**src/rtl/mem_access_stage.sv**
```systemverilog
// Memory-access pipeline stage: issues loads/stores over a req/ready handshake and stalls EX until the access completes.
// Optional busy-timeout abort is enabled by defining MA_TIMEOUT_EN.
module mem_access_stage #(
  parameter int                 DATA_W    = 16,
  parameter int                 ADDR_W    = 16,
  parameter int                 REG_IDX_W = 5,
  parameter int                 CTRL_W    = 4,
  parameter logic [CTRL_W-1:0]  OP_LOAD   = CTRL_W'(4'b1100),
  parameter logic [CTRL_W-1:0]  OP_STORE  = CTRL_W'(4'b1110),
  parameter int                 TIMEOUT   = 64
) (
  input  logic                 clk,
  input  logic                 rst_n,
  input  logic                 valid_ex,
  input  logic [CTRL_W-1:0]    control_ex,
  input  logic [DATA_W-1:0]    result_ex,
  input  logic [DATA_W-1:0]    reg_data_ex,
  input  logic [REG_IDX_W-1:0] dest_reg_index_ex,
  input  logic                 dest_reg_write_en_ex,
  output logic                 stall_ma,
  output logic                 mem_req,
  output logic                 mem_we,
  output logic [ADDR_W-1:0]    mem_addr,
  output logic [DATA_W-1:0]    mem_wdata,
  input  logic                 mem_ready,
  input  logic [DATA_W-1:0]    mem_rdata,
  output logic                 valid_ma,
  output logic [CTRL_W-1:0]    control_ma,
  output logic [DATA_W-1:0]    result_ma,
  output logic [DATA_W-1:0]    data_ma,
  output logic [REG_IDX_W-1:0] dest_reg_index_ma,
  output logic                 dest_reg_write_en_ma,
  output logic                 err_ma
);

  typedef enum logic {IDLE, BUSY} state_t;

  state_t               state;
  logic [CTRL_W-1:0]    ctrl_h;
  logic [DATA_W-1:0]    result_h;
  logic [DATA_W-1:0]    wdata_h;
  logic [REG_IDX_W-1:0] dest_idx_h;
  logic                 dest_we_h;
  logic                 mem_op;
  logic                 is_busy;

  assign mem_op  = valid_ex && ((control_ex == OP_LOAD) || (control_ex == OP_STORE));
  assign is_busy = (state == BUSY);

  // Memory-side outputs decode directly from the state register so reset drops them at once.
  assign stall_ma  = is_busy;
  assign mem_req   = is_busy;
  assign mem_we    = is_busy && (ctrl_h == OP_STORE);
  assign mem_addr  = is_busy ? result_h[ADDR_W-1:0] : '0;
  assign mem_wdata = is_busy ? wdata_h : '0;

`ifdef MA_TIMEOUT_EN
  localparam int CNT_W = $clog2(TIMEOUT + 1);

  logic [CNT_W-1:0] wait_cnt;
  logic             timed_out;
  logic             err_q;

  assign timed_out = is_busy && !mem_ready && (wait_cnt == CNT_W'(TIMEOUT - 1));
  assign err_ma    = err_q;

  always_ff @(posedge clk or negedge rst_n) begin
    if (!rst_n) begin
      wait_cnt <= '0;
    end else if ((state == IDLE) && mem_op) begin
      wait_cnt <= '0;
    end else if (is_busy && !mem_ready) begin
      wait_cnt <= wait_cnt + 1'b1;
    end
  end
`else
  assign err_ma = 1'b0;
`endif

  always_ff @(posedge clk or negedge rst_n) begin
    if (!rst_n) begin
      state                <= IDLE;
      ctrl_h               <= '0;
      result_h             <= '0;
      wdata_h              <= '0;
      dest_idx_h           <= '0;
      dest_we_h            <= 1'b0;
      valid_ma             <= 1'b0;
      control_ma           <= '0;
      result_ma            <= '0;
      data_ma              <= '0;
      dest_reg_index_ma    <= '0;
      dest_reg_write_en_ma <= 1'b0;
`ifdef MA_TIMEOUT_EN
      err_q                <= 1'b0;
`endif
    end else begin
`ifdef MA_TIMEOUT_EN
      err_q <= 1'b0;
`endif
      case (state)
        IDLE: begin
          if (mem_op) begin
            ctrl_h               <= control_ex;
            result_h             <= result_ex;
            wdata_h              <= reg_data_ex;
            dest_idx_h           <= dest_reg_index_ex;
            dest_we_h            <= dest_reg_write_en_ex;
            valid_ma             <= 1'b0;
            dest_reg_write_en_ma <= 1'b0;
            state                <= BUSY;
          end else begin
            valid_ma             <= valid_ex;
            control_ma           <= control_ex;
            result_ma            <= result_ex;
            data_ma              <= '0;
            dest_reg_index_ma    <= dest_reg_index_ex;
            dest_reg_write_en_ma <= valid_ex && dest_reg_write_en_ex;
          end
        end
        BUSY: begin
          // A ready on the final timeout cycle still completes the access normally.
          if (mem_ready) begin
            valid_ma             <= 1'b1;
            control_ma           <= ctrl_h;
            result_ma            <= result_h;
            data_ma              <= (ctrl_h == OP_LOAD) ? mem_rdata : '0;
            dest_reg_index_ma    <= dest_idx_h;
            dest_reg_write_en_ma <= dest_we_h;
            state                <= IDLE;
`ifdef MA_TIMEOUT_EN
          end else if (timed_out) begin
            valid_ma             <= 1'b1;
            control_ma           <= ctrl_h;
            result_ma            <= result_h;
            data_ma              <= '0;
            dest_reg_index_ma    <= dest_idx_h;
            dest_reg_write_en_ma <= 1'b0;
            err_q                <= 1'b1;
            state                <= IDLE;
`endif
          end else begin
            valid_ma             <= 1'b0;
            dest_reg_write_en_ma <= 1'b0;
          end
        end
        default: state <= IDLE;
      endcase
    end
  end

endmodule
```
**config.mk**
```make
export PLATFORM = ihp-sg13g2
export DESIGN_NAME = mem_access_stage
export DESIGN_NICKNAME = d
export VERILOG_FILES = /design/src/rtl/mem_access_stage.sv
export SDC_FILE = /design/constraint.sdc
export NUM_CORES = 1
export LEC_CHECK = 0
export BUFFER_PORTS_ARGS = -buffer_cell sg13g2_buf_4
export CAP_MARGIN = 20
export CORE_MARGIN = 20
export CORE_UTILIZATION = 56
export DETAILED_ROUTE_END_ITERATION = 12
export PLACE_DENSITY = 0.88
export SYNTH_ARGS = -nofsm -noshare
export SYNTH_HDL_FRONTEND = slang
export SYNTH_SLANG_ARGS = --single-unit
```
**constraint.sdc**
```tcl
create_clock -name clk -period 2.45 [get_ports clk]
set_input_delay 0.245 -clock clk [delete_from_list [all_inputs] [get_ports clk]]
set_output_delay 0.245 -clock clk [all_outputs]
set_load 0.02 [all_outputs]
```
After elaboration in Yosys (flattened, before gate mapping)

Index checks and enable logic that the tools add are counted.

Output and inout port bits: 79
Bits in registers: 86
Bits of input ports: 62
Word-level logic and storage cells: 49

Reduce and logical (&&, ||, !) cells: 6
Multiplexer cells: 24
Bitwise gates (word level): 1
Equality and inequality tests: 6

Operators by type and width:

| kind                 | count |
|---|---|
| $mux W16             | 7 |
| $pmux W16 S2         | 2 |
| $eq A4 B4 Y1 const B | 4 |
| $mux W5              | 2 |
| $pmux W5 S2          | 1 |
| $mux W4              | 2 |
| $pmux W4 S2          | 1 |
| $mux W1              | 6 |
| $pmux W1 S2          | 3 |
| $ne A2 B2 Y1 const B | 2 |
| $reduce_and A2 Y1    | 2 |
| $logic_and A1 B1 Y1  | 3 |
| $logic_or A1 B1 Y1   | 1 |
| $not A1 Y1           | 1 |

Depth between registers and ports, before layout

Gate-level depths: netlist of run 1.

Depth after elaboration: 5
Mapped depth: 5
Depth with buffers taken out: 3

Least setup slack after synthesis of run 1

OpenSTA, ideal clock, no wires.

Kind: reg2out
Start point: register state, in the netlist mem_req
End point: output port mem_we
Cell stages (with the launch flop): 5
Arrival: 889 ps
Setup slack: 1316 ps
Required time: 2205 ps
Buffers on the path: 2
Cells stage by stage: dfrbpq_1 > buf_4 > nand2_2 > buf_2 > nor3_1

Cells in the longest elaborated chain, start to end: 1

RTL lines:

| element                  | RTL line | text |
|---|---|---|
| start: declaration       | 38       | `state_t state;` |
| start signal: assignment | 82       | `state <= IDLE;` |
| start signal: assignment | 111      | `state <= BUSY;` |
| start signal: assignment | 130      | `state <= IDLE;` |
| $logic_and A1 B1 Y1      | 53       | `assign mem_we = is_busy && (ctrl_h == OP_STORE);` |
| end: declaration         | 22       | `output logic mem_we,` |

Every way passes these cells.

Worst setup path after layout of run 1

Start point: register state, in the netlist mem_req
End point: output port mem_addr[1]

Cells in the longest elaborated chain, start to end: 1

RTL lines:

| element          | RTL line | text |
|---|---|---|
| $mux W16         | 54       | `assign mem_addr = is_busy ? result_h[ADDR_W-1:0] : '0;` |
| end: declaration | 23       | `output logic [ADDR_W-1:0] mem_addr,` |

Every way passes these cells.

==> results of run 1 <==
state kept, by name, summed over array words and instances (netlist names), 4 cells and up:
name	cells
data_ma	16
result_h	16
result_ma	16
wdata_h	16
dest_idx_h	5
dest_reg_index_ma	5
control_ma	4
ctrl_h	4
cells in the mapped netlist:
master | n | area share, %
or2_1 | 2 | 0.25
buf_16 | 3 | 1.9
inv_1 | 3 | 0.23
nand2b_1 | 19 | 2.4
nand3b_1 | 1 | 0.18
nand2_1 | 2 | 0.20
o21ai_1 | 4 | 0.50
nand2_2 | 1 | 0.15
nor2b_1 | 2 | 0.25
a21o_1 | 16 | 2.8
mux2_1 | 84 | 21
nand3_1 | 2 | 0.25
tielo | 1 | 0.10
a21oi_1 | 1 | 0.13
mux2_2 | 2 | 0.55
nor4_1 | 16 | 2.4
a221oi_1 | 1 | 0.20
nor3_1 | 1 | 0.13
and2_1 | 32 | 4.0
dfrbpq_1 | 86 | 58
nor2b_2 | 1 | 0.18
buf_2 | 3 | 0.38
buf_1 | 10 | 1.0
nor2_1 | 2 | 0.20
buf_8 | 6 | 2.0
buf_4 | 2 | 0.40
through the flow:
stage               cells  hold slack (ns)  worst slack [ns]  total power, mW
global placement      460            0.288             0.854             2.72
floorplan             303            0.264              1.32             2.50
CTS                   487           0.0861             0.732             3.59
detailed placement    460            0.289             0.766             2.74
global route          487           0.0638             0.629             3.69
finish                487           0.0976             0.762             3.57
cells in the final DEF, fill, tap and decap left out, drive strengths merged:
| cell | n |
|---|---|
| nand2 | 3 |
| and2 | 32 |
| nor3 | 1 |
| nand2b | 19 |
| nor2 | 2 |
| a21o | 16 |
| a221oi | 1 |
| nand3b | 1 |
| dfrbpq | 86 |
| inv | 13 |
| o21ai | 4 |
| mux2 | 86 |
| nand3 | 2 |
| or2 | 2 |
| nor2b | 3 |
| buf | 198 |
| tielo | 1 |
| a21oi | 1 |
| nor4 | 16 |
power by group:
group	switching (mW)	internal [mW]
logic	0.191	0.292
clock network	0.353	0.505
registers	0.0860	2.15
total	0.631	2.94
cell type report:
type,count,area share (%)
sequential,86,43.9
multi-input combinational,189,27.0
timing repair buffer,181,24.2
clock buffer,17,4.08
clock inverter,10,0.567
inverter,3,0.170
tie,1,0.0756
path summary, 6_finish.rpt:
path                                        from                        end  slack (ns)
setup / recovery               mem_req$_DFF_PN0_                mem_addr[1]        0.76
hold / removal                             rst_n  dest_idx_h[2]$_DFFE_PN0P_         0.1
hold reg to reg            ctrl_h[0]$_DFFE_PN0P_      ctrl_h[0]$_DFFE_PN0P_        0.30
max in group asynchronous                  rst_n    result_h[8]$_DFFE_PN0P_        1.62
min in group clk                  reg_data_ex[5]     wdata_h[5]$_DFFE_PN0P_        0.10
setup reg to reg               mem_req$_DFF_PN0_   result_ma[4]$_DFFE_PN0P_        0.94
cells by family after synthesis:
group | share of synthesized area (%)
and+or+nand+nor | 10.6
buffers and inverters | 5.84
muxes | 21.6
other | 0.100
DFF | 58.2
AOI/OAI and AO/OA | 3.64
routing by layer:
metal	vias to the layer above	track usage (%)	routed length, um	part of all wire, %
Metal4	0	0.117	260	1.7
Metal1	1484	-	-	-
Metal2	1320	23.6	8500	57
Metal3	49	12.4	6140	41
Metal5	-	0	0	0
==> results_dict.tcl, run 1 <==
set metrics [dict create \
    synthDistinctLibCells 26 \
    dpl.hpwl_mm 12.2 \
    nNetsFinal 541 \
    power.density_mw_per_mm2 372 \
    fin_crit_sh_pct 68.9 \
    holdBufCountCts 0 \
    numCtsBuffers 17 \
    fmax_ghz 0.592 \
    postSynthCellCount 303 \
    fillerInstances 475 \
    drc 0 \
    postRouteAntennaNets 0 \
    place_area_sq_mm 0.00915 \
    synth-seq-area-share_pct 58.2 \
    drive_above_1_share_pct 33.1 \
    die_area_sq_mm 0.0236 \
    cts_sinks 86 \
    start_util_pct 58.3 \
    postCtsSetupBuffers 0 \
    fin_crit_ns 1.69 \
    grt_pass1_vias 3144 \
    cp_data_arrival_time_ns 1.44 \
    clk_path_buf_depth 2 \
    ctsRootBufferMaster "buf_4" \
    portBuffers 139 \
    crit_fanout 8 \
    wl_per_cell_um 30.6 \
    clk_latency_ns 0.34 \
    required_ns 2.20 \
    violations "fanout limit" \
    antenna_found_initial 0 \
    drv_fanout 1 \
    crit_slowest_cell "dfrbpq_1" \
    vias 2853 \
    dr.pass1.iters 4 \
    wirelength_mm 14.9 \
    cp_top_family "buffers and inverters" \
    fin_tns_setup_ns 0 \
    die_w_um 154 \
    reg2reg_depth 5 \
    drv_cap 0 \
    n_tap_cell 0 \
    cp-end-kind "output port" \
    yosys_warnings 1 \
    setup_viol 0 \
    critPathBufInv 4 \
    grt.total_usage_pct 8.67 \
    io_pins 141 \
    n_antenna_cell 0 \
    report.final.slew_viol_count 0 \
    critPathKind "reg2out" \
    synth.avg_cell_area_sq_um 23.9 \
    coreArea_sq_mm 0.0124 \
    design_area_sq_mm 0.00960 \
    syn-num-nets 365 \
    start_kind "register" \
    cts.htree.levels 4 \
    finalHoldViolCount 0 \
    tightest_slew_ns 0.423 \
    cts_tree "done" \
    p_leak_nw 267 \
    multi_input_area_sq_mm 0.00259 \
    max_slew_margin_pct 83.1 \
    routabilityCongestion 0.568 \
    cpPeakStageDelay_ns 0.27 \
    die_y_um 154 \
    status "finished with violations" \
    clock_skew_ns 0.00348 \
    grt_max_degree 17 \
    grt-ovfl-total 0 \
    worstSetupPathDepth 5 \
    clk_pin_slew_ns 0.04 \
    grt_pass1_wl_mm 22.7 \
    cp_common_cell "buf_1" \
    crit_path_cell_trace "buf_1 > buf_1 > buf_1 > and2_1 > buf_4" \
    drtIter0Drc 105 \
    ff_latch_area_sq_mm 0.00421 \
    fin_util_pct 77.3 \
    syn_area_sq_mm 0.00724 \
    post_cts_resized 0 \
    rsz0062_at_grt "false" \
    ys_seq_elements 86 \
    ir_drop_mv 4.74 \
    via_per_inst 5.86 \
    hold_path.class "in2async" \
    rows 29 \
    area_growth_pct 32.7 \
]
No activity file was read; power rests on OpenSTA's default activity.
==> run 2: changes to the inputs <==
- CORE_UTILIZATION: 56 -> 52
- PLACE_DENSITY: 0.88 -> 0.82
- clock period: 2.45 -> 1.6 ns (I/O delays scaled with it)
==> results_dict.tcl, run 2 (same netlist as run 1, synthesis figures left out) <==
set metrics [dict create \
    hold_path.class "in2reg" \
    dr.pass1.iters 4 \
    rsz0062_at_grt "false" \
    power.density_mw_per_mm2 558 \
    coreArea_sq_mm 0.0133 \
    crit_start "mem_req$_DFF_PN0_" \
    die_w_um 158 \
    postRouteAntennaNets 0 \
    die_area_sq_mm 0.0250 \
    routabilityCongestion 0.561 \
    ir_drop_mv 6.40 \
    finalHoldViolCount 0 \
    io_pins 141 \
    clk_pin_slew_ns 0.03 \
    drtIter0Drc 156 \
    p_leak_nw 314 \
    antenna_found_initial 0 \
    numCtsBuffers 17 \
    max_slew_margin_pct 91.1 \
    fin_crit_ns 1.51 \
    drv_fanout 1 \
    start_util_pct 54.3 \
    drv_cap 0 \
    nNetsFinal 555 \
    cts_tree "done" \
    status "finished with violations" \
    tightest_slew_ns 0.224 \
    cts.htree.levels 4 \
    clk_path_buf_depth 2 \
    start_kind "register" \
    setup_viol 0 \
    vias 2861 \
    fin_crit_sh_pct 94.1 \
    cp_data_arrival_time_ns 1.35 \
    grt-ovfl-total 0 \
    via_per_inst 5.71 \
    ctsRootBufferMaster "buf_4" \
    fin_tns_setup_ns 0 \
    endpoint "mem_wdata[4]" \
    design_area_sq_mm 0.00983 \
    cp-end-kind "output port" \
    grt_pass1_wl_mm 21.6 \
    final_cells 501 \
    r2r_slack_ns 0.39 \
    die_y_um 158 \
    report.final.slew_viol_count 0 \
    cts_sinks 86 \
    wirelength_mm 14.7 \
    required_ns 1.44 \
    fmax_ghz 0.664 \
    hold_ws_ns 0.0228 \
    grt.total_usage_pct 7.90 \
    rr_startpoint "mem_req$_DFF_PN0_" \
    hold_depth 3 \
    reg2reg_depth 5 \
    placedCellCount 463 \
    grt_max_degree 17 \
    grt_pass1_vias 3131 \
    drc 0 \
    layout_commonest_cell "buf_4" \
    dpl.hpwl_mm 12.0 \
    portBuffers 139 \
    clk_latency_ns 0.33 \
    rows 30 \
    crit_fanout 8 \
    drive_above_1_share_pct 33.7 \
    n_antenna_cell 0 \
    place_area_sq_mm 0.00919 \
    n_tap_cell 0 \
    timing.rr.end "result_ma[11]$_DFFE_PN0P_" \
    clock_skew_ns 0.00294 \
    violations "fanout limit" \
    final_cell_mix "buf_4 (142), dfrbpq_1 (86), mux2_1 (84)" \
    critPathKind "reg2out" \
    area_growth_pct 35.8 \
    postCtsSetupBuffers 0 \
    fin_util_pct 73.7 \
    wl_per_cell_um 29.2 \
    fillerInstances 546 \
]
[run 2: changes by cell type in the layout (fill, tap and decap cells not counted)]
| cell | delta |
|---|---|
| buf_1 | -5 |
| dlygate4sd3_1 | +11 |
| buf_2 | +6 |
| buf_4 | +2 |
[run 2: repair_timing]
item / in CTS / in global routing
hold buffers: 0 / 11
endpoints found under the hold margin: 0 / 11
gates resized for setup: 1 / 3
setup endpoints to repair: 2 / 19
[run 2: worst min path at each step]
stage                                      from                        endpoint  slack, ns
after floorplan                           rst_n       control_ma[0]$_DFFE_PN0P_       0.26
after CTS                        reg_data_ex[2]          wdata_h[2]$_DFFE_PN0P_      0.007
after global placement    dest_we_h$_DFFE_PN0P_  dest_reg_write_en_ma$_DFF_PN0_       0.29
after global routing               result_ex[3]         result_h[3]$_DFFE_PN0P_   0.000004
after detailed placement  dest_we_h$_DFFE_PN0P_  dest_reg_write_en_ma$_DFF_PN0_       0.29
final                      dest_reg_write_en_ex  dest_reg_write_en_ma$_DFF_PN0_       0.02
[run 2: per-stage QoR]
| step | power [mW] | setup slack (ns) |
|---|---|---|
| after floorplan | 3.83 | 0.551 |
| after global placement | 4.16 | 0.328 |
| after detailed placement | 4.19 | 0.294 |
| after CTS | 5.50 | 0.0379 |
| after global routing | 5.67 | 0.00603 |
| final | 5.49 | 0.0944 |
[run 2: power breakdown]
| part | switching [mW] | internal, mW |
|---|---|---|
| sequential | 0.129 | 3.29 |
| clock | 0.538 | 0.771 |
| combinational | 0.296 | 0.466 |
[run 2: per-layer routing]
metal,wire length [um],up-vias,track usage [%]
Metal1,-,1510,-
Metal2,8340,1300,20.8
Metal3,6060,51,11.9
Metal4,247,0,0
Metal5,0,-,0
[run 2: critical path, cell delays in order, from the launching register on]
cell and delay, ns:
dfrbpq_1 0.24, buf_1 0.15, buf_1 0.20, buf_1 0.20
and2_1 0.13, buf_4 0.10
[run 2: layout make-up]
type / count / area, sq um / share of cell area, %
sequential: 86 / 4210 / 42.9
tie: 1 / 7.26 / 0.0739
timing repair buffer: 195 / 2550 / 26.0
multi-input combinational: 189 / 2590 / 26.4
clock inverter: 10 / 54.4 / 0.554
clock buffer: 17 / 392 / 3.99
inverter: 3 / 16.3 / 0.166
==> run 3: changes to the inputs <==
- RECOVER_POWER: default -> 50
==> results_dict.tcl, run 3 (same netlist as run 1, synthesis figures left out) <==
set metrics [dict create \
    wl_per_cell_um 29.2 \
    routabilityCongestion 0.561 \
    fin_crit_ns 1.51 \
    grt_pass1_wl_mm 21.6 \
    ir_drop_mv 6.84 \
    cp_data_arrival_time_ns 1.35 \
    ff_latch_area_sq_mm 0.00421 \
    start_util_pct 54.3 \
    grt.total_usage_pct 7.90 \
    grt-ovfl-total 0 \
    clk_pin_slew_ns 0.03 \
    pre_cts_ws_ns 0.294 \
    rsz0062_at_grt "false" \
    max_slew_margin_pct 91.0 \
    fin_crit_sh_pct 94.2 \
    cts_sinks 86 \
    die_area_sq_mm 0.0250 \
    cp-end-kind "output port" \
    cts.htree.levels 4 \
    p_leak_nw 322 \
    cts_tree "done" \
    numCtsBuffers 17 \
    area_growth_pct 32.2 \
    clk_path_buf_depth 2 \
    io_pins 141 \
    violations "fanout limit" \
    fmax_ghz 0.664 \
    start_kind "register" \
    antenna_found_initial 0 \
    grt_max_degree 17 \
    dpl.hpwl_mm 12.0 \
    portBuffers 139 \
    drive_above_1_share_pct 26.5 \
    drv_cap 0 \
    metal3WireLength_mm 6.12 \
    critPathKind "reg2out" \
    status "finished with violations" \
    multi_input_area_sq_mm 0.00259 \
    clock_skew_ns 0.00239 \
    report.final.slew_viol_count 0 \
    drc 0 \
    finalHoldViolCount 0 \
    n_antenna_cell 0 \
    fillerInstances 568 \
    postRouteAntennaNets 0 \
    n_tap_cell 0 \
    final_cell_mix "buf_4 (106), dfrbpq_1 (86), mux2_1 (84)" \
    clk_latency_ns 0.33 \
    metal4RoutedLength_um 262 \
    postCtsSetupBuffers 0 \
    die_y_um 158 \
    fin_tns_setup_ns 0 \
    via_per_inst 5.76 \
    grt_pass1_vias 3131 \
    drv_fanout 1 \
    rows 30 \
    crit_fanout 8 \
    dr.pass1.iters 4 \
    coreArea_sq_mm 0.0133 \
    wl_metal2_mm 8.27 \
    wirelength_mm 14.7 \
    nNetsFinal 555 \
    vias 2887 \
    tightest_slew_ns 0.225 \
    drtIter0Drc 157 \
    layout_commonest_cell "buf_4" \
    required_ns 1.44 \
    die_w_um 158 \
    fin_util_pct 71.7 \
    ctsRootBufferMaster "buf_4" \
    hold_path.class "in2reg" \
    top_layer "Metal4" \
    setup_viol 0 \
    fin_ws_ns 0.0935 \
    power.density_mw_per_mm2 569 \
]
-- run 3: cell count changes in the layout (fill, tap and decap cells not counted) --
cell / before / now
buf_1: 36 / 72
buf_4: 142 / 106
-- run 3: per-stage QoR --
stage	area, sq um	hold WS, ns	total power, mW	cells
floorplan	7240	0.257	3.83	303
global placement	9190	0.294	4.16	463
detailed placement	9190	0.295	4.19	463
CTS	9640	0.00669	5.50	490
global route	9570	0.00000377	5.63	501
finish	9570	0.0231	5.44	501
-- run 3: final cells by class --
class / instances / share of cell area, %
flip-flops and latches: 86 / 44.0
multi-input cells: 189 / 27.1
repair buffers: 195 / 23.9
clock buffers: 17 / 4.10
clock inverters: 10 / 0.569
inverters: 3 / 0.171
tie cells: 1 / 0.0759
-- run 3: power breakdown --
group / internal, mW / switching [mW]
logic: 0.421 / 0.295
clock network: 0.771 / 0.541
registers: 3.29 / 0.125
-- run 3: repair_timing --
item,CTS,global route
endpoints found under the hold margin,0,11
setup endpoints to repair,2,19
cloned,0,0
pin swaps,0,0
gates resized for setup,1,3
hold buffers,0,11
-- run 3: worst max-delay path, stage by stage, from the launching register on --
cell,delay (ns)
dfrbpq_1,0.24
buf_1,0.15
buf_1,0.20
buf_1,0.20
and2_1,0.13
buf_4,0.10
-- run 3: worst paths after layout --
check	from	to	slack [ns]	cells past startpoint
worst max-delay path	mem_req$_DFF_PN0_	mem_wdata[4]	0.09	5
worst min-delay path	dest_reg_write_en_ex	dest_reg_write_en_ma$_DFF_PN0_	0.02	3
worst max register to register	mem_req$_DFF_PN0_	result_ma[11]$_DFFE_PN0P_	0.39	5
worst min register to register	data_ma[3]$_DFFE_PN0P_	data_ma[3]$_DFFE_PN0P_	0.31	1
max in group asynchronous	rst_n	result_h[13]$_DFFE_PN0P_	0.93	3
min in group asynchronous	rst_n	data_ma[9]$_DFFE_PN0P_	0.12	1
-- run 3: per-layer routing --
layer   GRT usage [%]  up-vias
Metal1              -     1507
Metal3           11.9       60
Metal4              0        0
Metal2           20.8     1320
Metal5              0        -
